File: config.mk
export PLATFORM = ihp-sg13g2
export DESIGN_NAME = reg_write_arbiter
export DESIGN_NICKNAME = d
export VERILOG_FILES = /design/src/rtl/reg_write_arbiter.sv
export SDC_FILE = /design/constraint.sdc
export NUM_CORES = 1
export LEC_CHECK = 0
export BUFFER_PORTS_ARGS = -buffer_cell sg13g2_buf_2
export CAP_MARGIN = 25
export CORE_MARGIN = 24
export CORE_UTILIZATION = 40
export DETAILED_ROUTE_END_ITERATION = 10
export PLACE_DENSITY = 0.66
export SLEW_MARGIN = 20
export SYNTH_ARGS = -nofsm -noshare
export SYNTH_HDL_FRONTEND = slang
export SYNTH_SLANG_ARGS = --single-unit
File: constraint.sdc
create_clock -name clk -period 3.5 [get_ports clk]
set_clock_uncertainty 0.2 [all_clocks]
set_input_delay 0.35 -clock clk [delete_from_list [all_inputs] [get_ports clk]]
set_output_delay 0.35 -clock clk [all_outputs]
set_load 0.05 [all_outputs]
File: src/rtl/reg_write_arbiter.sv
// Round-robin arbiter sharing one enable-gated register write port among N_REQ requesters.
// Optional burst lock (back-to-back grants to one requester) enabled by defining REG_ARB_LOCK_EN.
module reg_write_arbiter #(
  parameter int unsigned N_REQ = 4,
  parameter int unsigned DW    = 32,
  parameter int unsigned SRC_W = (N_REQ > 1) ? $clog2(N_REQ) : 1
) (
  input  logic                    clk,
  input  logic                    reset,
  input  logic [N_REQ-1:0]        req,
  input  logic [N_REQ*DW-1:0]     data,
  input  logic                    stall,
`ifdef REG_ARB_LOCK_EN
  input  logic [N_REQ-1:0]        lock,
`endif
  output logic [N_REQ-1:0]        gnt,
  output logic                    wr_en,
  output logic [DW-1:0]           wr_data,
  output logic [SRC_W-1:0]        wr_src,
  output logic                    busy
);

  typedef enum logic [0:0] {StIdle, StGrant} state_e;

  state_e             state_q, state_d;
  logic [N_REQ-1:0]   gnt_q, gnt_d;
  logic               wr_en_q, wr_en_d;
  logic [DW-1:0]      wr_data_q, wr_data_d;
  logic [SRC_W-1:0]   wr_src_q, wr_src_d;
  logic [SRC_W-1:0]   ptr_q, ptr_d;

  logic [N_REQ-1:0]   gnt_live;
  logic [N_REQ-1:0]   elig;
  logic               win_found;
  logic [SRC_W-1:0]   win_idx;
  logic               lock_hit;
  int unsigned        idx;

  // gnt_q is only meaningful while a pulse is out; gating by state keeps that explicit.
  assign gnt_live = (state_q == StGrant) ? gnt_q : '0;

  always_comb begin
    elig      = req & ~gnt_live;
    win_found = 1'b0;
    win_idx   = '0;
    idx       = 0;
    lock_hit  = 1'b0;

    for (int k = 0; k < int'(N_REQ); k++) begin
      idx = int'(ptr_q) + k;
      if (idx >= N_REQ) idx = idx - N_REQ;
      if (!win_found && elig[idx]) begin
        win_found = 1'b1;
        win_idx   = SRC_W'(idx);
      end
    end

`ifdef REG_ARB_LOCK_EN
    // A locked current winner keeps the port; wr_src_q names it since gnt is one-hot.
    lock_hit = |(gnt_live & lock & req);
    if (lock_hit) begin
      win_found = 1'b1;
      win_idx   = wr_src_q;
    end
`endif

    state_d   = StIdle;
    gnt_d     = '0;
    wr_en_d   = 1'b0;
    wr_data_d = wr_data_q;
    wr_src_d  = wr_src_q;
    ptr_d     = ptr_q;

    if (win_found && !stall) begin
      state_d          = StGrant;
      gnt_d[win_idx]   = 1'b1;
      wr_en_d          = 1'b1;
      wr_data_d        = data[int'(win_idx)*DW +: DW];
      wr_src_d         = win_idx;
      if (!lock_hit) begin
        ptr_d = (int'(win_idx) == int'(N_REQ) - 1) ? '0 : win_idx + 1'b1;
      end
    end
  end

  always_ff @(posedge clk) begin
    if (reset) begin
      state_q   <= StIdle;
      gnt_q     <= '0;
      wr_en_q   <= 1'b0;
      wr_data_q <= '0;
      wr_src_q  <= '0;
      ptr_q     <= '0;
    end else begin
      state_q   <= state_d;
      gnt_q     <= gnt_d;
      wr_en_q   <= wr_en_d;
      wr_data_q <= wr_data_d;
      wr_src_q  <= wr_src_d;
      ptr_q     <= ptr_d;
    end
  end

  assign gnt     = gnt_q;
  assign wr_en   = wr_en_q;
  assign wr_data = wr_data_q;
  assign wr_src  = wr_src_q;
  assign busy    = !reset && |(req & ~gnt_live);

endmodule

== Yosys cells after proc, flatten, opt, wreduce, memory -nomap -nowiden ==
Index checks and enable logic that the tools add are counted.

* Reductions and logical operators: 13
* Muxes and demuxes: 25
* Bitwise gates (word level): 3
* Multiply operators: 0
* Shifts and indexed selects: 1
* Divide/modulo/power cells: 0
* Magnitude comparators: 10
* Add/subtract/negate cells: 8
* Equality and inequality tests: 1

{| class="wikitable"
|+ Operator list
! kind !! number
|-
| 32-bit by 3-bit less-than comparator with 1-bit output (second input constant) || 4
|-
| 32-bit two-way mux || 4
|-
| 128-bit by 8-bit indexed part select with 32-bit output || 1
|-
| 3-bit by 3-bit subtractor with 4-bit output (second input constant) || 3
|-
| 1-bit two-way mux || 10
|-
| 2-bit two-way mux || 5
|-
| 3-bit greater-or-equal comparator (second input constant) || 3
|-
| 1-bit binary-select mux with 2-bit select || 4
|-
| 2-bit by 2-bit adder with 3-bit output (second input constant) || 2
|-
| 1-bit logical AND || 6
|-
| 1-bit zero test || 5
|-
| 4-bit AND || 1
|-
| 4-bit two-way mux || 1
|-
| 4-bit NOT || 1
|-
| 4-bit OR reduction || 1
|-
| 2-bit by 3-bit subtractor with 4-bit output (second input constant) || 1
|-
| 2-bit by 1-bit adder with 3-bit output (second input constant) || 1
|-
| 2-bit by 3-bit greater-or-equal comparator with 1-bit output (second input constant) || 1
|-
| 2-bit by 3-bit less-than comparator with 1-bit output (second input constant) || 1
|-
| 2-bit by 1-bit adder with 2-bit output (second input constant) || 1
|-
| 1-bit demux with 2-bit select || 1
|-
| 2-bit by 1-bit equality test with 1-bit output (second input constant) || 1
|-
| 2-bit by 1-bit greater-or-equal comparator with 1-bit output (second input constant) || 1
|-
| 2-bit OR reduction || 1
|-
| 1-bit NOT || 1
|}

* Output and inout port bits: 40
* Bits in writable memories: 0
* Input port bits: 135
* Bits in latches: 0
* Word-level logic and storage cells: 66
* Bits in read-only memories: 0
* Register bits after elaboration: 41
* Memories kept: 0

== Longest topological paths before layout ==
Gate-level depths: netlist (run 1).

* Depth in word-level cells: 19
* Mapped depth: 9
* Depth with buffers taken out: 6

== Worst setup path after synthesis (run 1) ==
Ideal clock, no wire load.

* Path type: register to register
* Start: register, netlist name wr_en
* End: register wr_data_q[17] (netlist: wr_data[17])
* Slack: 1,687 ps
* Cell stages (with the launch flop): 10
* Arrival time: 1,492 ps
* Clock period less this slack: 1,813 ps
* Setup time: 121 ps
* Required time: 3,179 ps
* Buffers on the path: 3
* Path through: dfrbpq_1 -> nand2_1 -> a22oi_1 -> buf_4 -> a21oi_1 -> nand2b_1 -> buf_2 -> buf_2 -> a221oi_1 -> or3_1

{| class="wikitable"
|+ RTL lines
! what !! line !! text
|-
| to (signal assigned) || 98 || <nowiki>wr_data_q <= wr_data_d;</nowiki>
|-
| to (decl) || 28 || <nowiki>logic [DW-1:0] wr_data_q, wr_data_d;</nowiki>
|}

==> flow_summary.ini, run 1 <==
[status]
status = complete, no violations

[clock_tree]
postCtsSetupBuffers = 0
clk_path_buf_depth = 2
cts-htree-levels = 3
clk_pin_slew_ps = 50
cts_hold_buf = 0
cts_tree = done
cts_buffers = 9
clk_latency_ps = 230
cts_resized = 0
clk_root_buffer_cell = buf_4
clock_sinks = 41

[global_route]
grt_max_degree = 9
grt.overflow.total = 0
grt_pass1_vias = 4086
grt_use_total = 0.0809
antenna_found_initial = 0
grt_pass1_wl_um = 26900

[layout]
stdcell_count = 700
fin_area_sq_mm = 0.00812
multi_input_area_sq_mm = 0.00333
fillers = 929
areaGrowthSynthToFinish_pct = 30.8
num_antenna_cells = 0
layout-drive-gt1-share = 0.267
regArea_sq_mm = 0.00201
nets = 830

[synthesis]
yosys-top-cells-count = nand3_1 (56), a21o_1 (55), inv_1 (47)
yosys.area.top_type_share = 0.324
syn_inst = 455
synth_warnings = 1
ys_ff_latch = 41
synth_area_leaders = dfrbpq_1 (32%), a21o_1 (11%), nand3_1 (8.2%)
synth_area_sq_mm = 0.00621
synth_top_area_cell = dfrbpq_1
ys_types = 27
synth.yosys.seq_area_share = 0.324
syn_area_per_cell_sq_um = 13.6
synth_flop_cell = dfrbpq_1
synth.most_common_cell = nand3_1

[timing]
final-setup-viol-count = 0
finalHoldViolations = 0
slew_viol_final = 0
tns_ps = 0
slew_headroom = 0.796
drv_fanout = 0
finalCriticalPeriod_ps = 2240
period_share = 0.641
clock.fmax_mhz = 446
rsz0062_at_grt = false
max_slew.worst_pin.slew_ps = 512

[pwr]
ir_drop_mv = 5.81
p_leak_nw = 465
power.density_mw_per_mm2 = 167

[min_path]
holdCritPathClass = input pin to flip-flop
hold_start = reset
hold_end = wr_src[1]$_SDFFE_PP0P_
min_delay_path_depth = 2

[worst_setup_path]
path_buf_inv = 3
critPathRequiredTime_ps = 3410
path_delay_family = buffers and inverters
cp.arrival_ps = 2150
cp_common_cell = buf_1
rrSetupSlack_ps = 1260
cpPeakStageDelay_ps = 430
cp_slowest_cell = a221oi_1
crit_type = flip-flop to flip-flop
r2r-start = wr_en$_SDFF_PP0_
start_kind = flip-flop
end_kind = flip-flop
critPathMaxFanout = 8
path_cells = nand2_1 -> and2_1 -> a221oi_1 -> buf_1 -> buf_1 -> buf_1 -> nand3_1 -> a221oi_1 -> or3_1
r2r-end = wr_data[2]$_SDFFE_PP0P_
reg2regPathDepth = 9

[route]
drt_iter0_drc = 204
wl_per_cell_um = 26.0
route.detailed.drc = 0
vias = 3812
routed.top_layer = Metal4
metal3_length_um = 7780
wl_metal2_um = 9870
wirelength_um = 18200
firstDrtPassIters = 4
route.metal4.wl_um = 579
avgViaCountPerCell = 5.45
ant_nets = 0

[placed_design]
hpwl_um = 15500
port_buffers = 174
place_inst = 684
place_area_sq_mm = 0.00795
place.gp.congestion = 0.544

[die]
initial_core_util = 0.413
die_area_sq_mm = 0.0298
num_tap_cells = 0
die_w_um = 173
num_rows = 32
ios = 175
core_area_sq_mm = 0.0150
die_height_um = 173

[flow_run]
cap_viol_max_count = 0
state kept, by name, summed over array words and instances (netlist names):
name	cells
wr_src	2
wr_data	32
ptr_q	2
wr_en	1
gnt	4
cells by family (layout without fill, tap and decap cells):
logic type      after synthesis  in the layout  share of synthesized area
simple gates                158            158                      0.248
compound gates              156            156                      0.286
buf+inv                      98            303                      0.138
flops                        41             41                      0.324
other cells                   1             41                    0.00117
xor+xnor                      1              1                    0.00234
metrics by stage:
step,utilization,hold WS (ps),power (W),setup slack [ps]
after detailed placement,0.529,78.1,0.00114,1250
after CTS,0.540,76.0,0.00137,1270
after global placement,0.529,76.5,0.00114,1280
final,0.540,85.5,0.00136,1260
after global routing,0.540,56.8,0.00143,1060
after floorplan,-,146,0.00103,1690
layout by cell type, fill, tap and decap left out, drive strengths merged, types with 4 or more instances in the layout:
cell and count:
buf 249, and3 14, tiehi 41, nor2b 14, nor2 4, nand2b 4
a21o 55, inv 54, nand2 18, a22oi 12, or3 21, nand3 56
o21ai 36, and2 24, a221oi 24, a21oi 29, dfrbpq 41
per-layer routing:
layer,vias up,global-route usage
Metal1,2069,-
Metal2,1662,0.203
Metal3,81,0.125
Metal4,0,0.00460
Metal5,-,0
worst max path at each step:
stage	from	endpoint	slack, ps	cells past startpoint
after global placement	req[1]	wr_data[6]$_SDFFE_PP0P_	1280	9
after detailed placement	req[2]	wr_data[2]$_SDFFE_PP0P_	1250	9
after global routing	wr_en$_SDFF_PP0_	wr_data[6]$_SDFFE_PP0P_	1060	9
after CTS	wr_en$_SDFF_PP0_	wr_data[2]$_SDFFE_PP0P_	1270	9
after floorplan	wr_en$_SDFF_PP0_	wr_data[17]$_SDFFE_PP0P_	1690	9
final	wr_en$_SDFF_PP0_	wr_data[2]$_SDFFE_PP0P_	1260	9
worst reg2reg max path: stages (launching register included):
cell and delay (ps):
dfrbpq_1 260, nand2_1 120, and2_1 110, a221oi_1 430
buf_1 270, buf_1 180, buf_1 180, nand3_1 120
a221oi_1 140, or3_1 110
where the power goes:
part / internal, W / switching, W
logic: 0.000166 / 0.000255
clock network: 0.000101 / 0.000122
registers: 0.000695 / 0.0000178
layout make-up:
type                            instances  area share
Multi-Input combinational cell        315       0.410
Tie cell                               41      0.0366
Inverter                               47      0.0315
Clock buffer                            9      0.0161
Sequential cell                        41       0.247
Clock inverter                          7     0.00469
Timing Repair Buffer                  240       0.253
No activity file was read; power rests on OpenSTA's default activity.
==> run 2: changes to the inputs <==
--- a/config.mk
+++ b/config.mk
@@ -10,7 +10,7 @@
 export CORE_MARGIN = 24
 export CORE_UTILIZATION = 40
 export DETAILED_ROUTE_END_ITERATION = 10
-export PLACE_DENSITY = 0.66
+export PLACE_DENSITY = 0.69
 export SLEW_MARGIN = 20
 export SYNTH_ARGS = -nofsm -noshare
 export SYNTH_HDL_FRONTEND = slang
==> constraint.sdc (replaced) <==
create_clock -name clk -period 2 [get_ports clk]
set_clock_uncertainty 0.2 [all_clocks]
set_input_delay 0.2 -clock clk [delete_from_list [all_inputs] [get_ports clk]]
set_output_delay 0.2 -clock clk [all_outputs]
set_load 0.05 [all_outputs]
==> flow_summary.ini, run 2 (same netlist as run 1, synthesis figures left out) <==
[pwr]
p_leak_nw = 459
ir_drop_mv = 5.37
power.density_mw_per_mm2 = 290

[timing]
clock.fmax_mhz = 559
slew_headroom = 0.879
setup_slack_ps = 211
drv_fanout = 0
slew_viol_final = 0
finalHoldViolations = 0
max_slew.worst_pin.slew_ps = 302
finalCriticalPeriod_ps = 1790
period_share = 0.894
rsz0062_at_grt = false
tns_ps = 0
final-setup-viol-count = 0

[placed_design]
place_area_sq_mm = 0.00806
pre_cts_ws_ps = 181
hpwl_um = 16100
port_buffers = 174
place.gp.congestion = 0.550

[status]
status = complete, no violations

[die]
ios = 175
die_area_sq_mm = 0.0298
core_area_sq_mm = 0.0150
die_w_um = 173
num_tap_cells = 0
num_rows = 32
die_height_um = 173
initial_core_util = 0.413

[clock_tree]
cts_buffers = 9
clk_latency_ps = 240
clk_root_buffer_cell = buf_4
clk_path_buf_depth = 2
clock_sinks = 41
clk_pin_slew_ps = 50
cts-htree-levels = 3
cts_tree = done
cts_resized = 0

[layout]
num_antenna_cells = 0
final_common_cell = buf_2
layout-drive-gt1-share = 0.273
largest_register_ffs = 32
layout_common_cells = buf_2 (181), buf_1 (70), nand3_1 (56)
fillers = 919
nets = 843
fin_area_sq_mm = 0.00825
areaGrowthSynthToFinish_pct = 33.0

[global_route]
grt.overflow.total = 0
antenna_found_initial = 0
grt_pass1_vias = 4031
grt_max_degree = 9
grt_use_total = 0.0837
grt_pass1_wl_um = 27500

[worst_setup_path]
path_cells = nand2_1 -> and3_1 -> o21ai_1 -> buf_8 -> buf_1 -> buf_1 -> nand3_1 -> a221oi_1 -> or3_1
path_buf_inv = 3
critPathMaxFanout = 8
cp_slowest_cell = dfrbpq_1
path_delay_family = simple AND/OR/NAND/NOR gates
start_kind = flip-flop
cp_common_cell = buf_1
cp.arrival_ps = 1700
critPathRequiredTime_ps = 1920
crit_type = flip-flop to flip-flop
cpPeakStageDelay_ps = 270
end_kind = flip-flop

[route]
firstDrtPassIters = 4
wl_metal2_um = 10100
route.detailed.drc = 0
wirelength_um = 19000
ant_nets = 0
vias = 4073
avgViaCountPerCell = 5.71
drt_iter0_drc = 251
route.metal4.wl_um = 811
wl_per_cell_um = 26.6
metal3_length_um = 8040

[min_path]
holdCritPathClass = input pin to flip-flop

[flow_run]
cap_viol_max_count = 0
[run 2: worst min-delay path, cell delays in order]
cell and delay (ps):
buf_2 60, o21ai_1 40, a21o_1 100, o21ai_1 50
[run 2: through the flow]
| step | total power [W] | util | std cells | hold WS, ps |
|---|---|---|---|---|
| 3_3_place_gp | 0.00200 | 0.536 | 695 | 71.6 |
| 2_1_floorplan | 0.00179 | - | 495 | 146 |
| 3_5_place_dp | 0.00202 | 0.536 | 695 | 75.6 |
| 4_1_cts | 0.00241 | 0.548 | 712 | 19.9 |
| 6_report | 0.00240 | 0.549 | 713 | 36.8 |
| 5_1_grt | 0.00252 | 0.549 | 713 | 15.1 |
[run 2: power by group]
| group | internal, W | switching [W] | total [W] |
|---|---|---|---|
| Combinational | 0.000304 | 0.000456 | 0.000760 |
| Sequential | 0.00122 | 0.0000322 | 0.00125 |
| Clock | 0.000176 | 0.000210 | 0.000387 |
[run 2: path summary, 6_finish.rpt]
| check | start | cells past startpoint | slack (ps) | endpoint |
|---|---|---|---|---|
| worst max-delay path | wr_en$_SDFF_PP0_ | 9 | 210 | wr_data[28]$_SDFFE_PP0P_ |
| worst min-delay path | data[5] | 4 | 40 | wr_data[5]$_SDFFE_PP0P_ |
| worst max register to register | wr_en$_SDFF_PP0_ | 9 | 210 | wr_data[28]$_SDFFE_PP0P_ |
| worst min register to register | wr_data[15]$_SDFFE_PP0P_ | 2 | 90 | wr_data[15]$_SDFFE_PP0P_ |
[run 2: final cells by class]
type / instances / area (sq um) / share of cell area
clock buffers: 9 / 131 / 0.0158
repair buffers: 253 / 2190 / 0.265
flip-flops and latches: 41 / 2010 / 0.243
multi-input cells: 315 / 3330 / 0.404
clock inverters: 7 / 38.1 / 0.00462
inverters: 47 / 256 / 0.0310
tie cells: 41 / 298 / 0.0361
[run 2: timing repair]
item	4_1_cts	5_1_grt
hold endpoints to repair	2	0
setup endpoints to repair	0	3
setup buffers	0	1
hold buffers	1	0
[run 2: layer usage]
metal | vias up | share of wire | track usage
Metal1 | 2106 | - | -
Metal2 | 1833 | 0.53 | 0.214
Metal3 | 134 | 0.42 | 0.127
Metal4 | 0 | 0.043 | 0.00337
Metal5 | - | 0 | 0
==> run 3: changes to the inputs <==
==> constraint.sdc (replaced) <==
create_clock -name clk -period 2 [get_ports clk]
set_clock_uncertainty 0.2 [all_clocks]
set_input_delay 0.1 -clock clk [delete_from_list [all_inputs] [get_ports clk]]
set_output_delay 0.1 -clock clk [all_outputs]
set_load 0.05 [all_outputs]
==> flow_summary.ini, run 3 (same netlist as run 1, synthesis figures left out) <==
[status]
status = complete, no violations

[route]
wl_per_cell_um = 26.7
route.detailed.drc = 0
firstDrtPassIters = 5
drt_iter0_drc = 383
vias = 4430
ant_nets = 0
avgViaCountPerCell = 5.65
wirelength_um = 20900

[timing]
clock.fmax_mhz = 551
slew_headroom = 0.877
finalHoldViolations = 0
slew_viol_final = 0
period_share = 0.907
rsz0062_at_grt = false
drv_fanout = 0
finalCriticalPeriod_ps = 1810
max_slew.worst_pin.slew_ps = 309
final-setup-viol-count = 0
tns_ps = 0

[clock_tree]
clk_pin_slew_ps = 50
cts_tree = done
cts_buffers = 9
clk_latency_ps = 230
clock_sinks = 41
clk_root_buffer_cell = buf_4
clk_path_buf_depth = 2
cts-htree-levels = 3

[die]
initial_core_util = 0.413
ios = 175
die_height_um = 173
num_tap_cells = 0
die_w_um = 173
core_area_sq_mm = 0.0150
num_rows = 32
die_area_sq_mm = 0.0298

[placed_design]
port_buffers = 174
place_area_sq_mm = 0.00808
hpwl_um = 15900
place_inst = 696
place.gp.congestion = 0.542

[global_route]
grt_max_degree = 9
antenna_found_initial = 0
grt_use_total = 0.0934
grt_pass1_vias = 4443
grt_pass1_wl_um = 30800
grt.overflow.total = 0

[layout]
fin_area_sq_mm = 0.00942
multi_input_area_sq_mm = 0.00333
fin_util = 0.626
layout_common_cells = buf_2 (182), dlygate4sd3_1 (72), buf_1 (68)
areaGrowthSynthToFinish_pct = 51.8
stdcell_count = 784
num_antenna_cells = 0
layout-drive-gt1-share = 0.251
nets = 914
final_common_cell = buf_2
largest_register_ffs = 32
fillers = 813
regArea_sq_mm = 0.00201

[worst_setup_path]
start_kind = flip-flop
critPathMaxFanout = 7
crit_type = flip-flop to flip-flop
cp.arrival_ps = 1720
crit_start = wr_en$_SDFF_PP0_
r2r-start = wr_en$_SDFF_PP0_
critPathRequiredTime_ps = 1910
end_kind = flip-flop

[pwr]
ir_drop_mv = 3.97
power_frac_seq = 0.502
sw_frac_of_total = 0.288
switchingPower_w = 0.000718
p_int_w = 0.00178
pwr-share-clk = 0.154
power_w = 0.00249
p_leak_nw = 418
power.density_mw_per_mm2 = 265
pwr-share-comb = 0.344

[min_path]
hold_start = data[38]
holdCritPathClass = input pin to flip-flop

[flow_run]
cap_viol_max_count = 0
[run 3: per-layer routing]
layer / wire [um] / vias up / GRT usage
Metal5: 19 / - / 0
Metal4: 1450 / 2 / 0.00659
Metal3: 8160 / 211 / 0.129
Metal2: 11300 / 1979 / 0.252
Metal1: - / 2238 / -
[run 3: worst paths after layout]
check | endpoint | slack (ps) | depth (start not counted)
max | wr_data[31]$_SDFFE_PP0P_ | 190 | 9
min | wr_data[6]$_SDFFE_PP0P_ | 2 | 4
max reg2reg | wr_data[31]$_SDFFE_PP0P_ | 190 | 9
min reg2reg | wr_data[8]$_SDFFE_PP0P_ | 90 | 2
[run 3: final cells by class]
| cell class | count | area share |
|---|---|---|
| repair buffers | 324 | 0.357 |
| multi-input cells | 315 | 0.354 |
| flip-flops and latches | 41 | 0.213 |
| tie cells | 41 | 0.0316 |
| inverters | 47 | 0.0272 |
| clock buffers | 9 | 0.0139 |
| clock inverters | 7 | 0.00404 |
[run 3: what timing repair did]
action                                 4_1_cts  5_1_grt
resized for setup                            0        0
hold buffers                                72        0
endpoints found under the hold margin       36        0
setup buffers                                0        0
[run 3: power by group through the flow]
stage                     clock network (W)  registers, W  logic (W)
after floorplan                           0       0.00139   0.000408
after global placement                    0       0.00126   0.000748
after detailed placement                  0       0.00127   0.000759
after CTS                          0.000397       0.00125   0.000849
after global routing               0.000431       0.00126   0.000933
final                              0.000384       0.00125   0.000859
[run 3: stage by stage]
stage / hold slack, ps / worst slack [ps]
floorplan: 65.4 / 187
global placement: 70.4 / 276
detailed placement: 73.3 / 239
CTS: 2.03 / 213
global route: 0.819 / 32.7
finish: 2.33 / 186
[run 3: critical path, stage by stage (launching register included)]
cell and delay, ps:
dfrbpq_1 260, nand2_1 130, a22oi_1 190, buf_1 200, buf_1 200, buf_1 190, nor2b_1 60, a22oi_1 80
a21o_1 120, o21ai_1 60
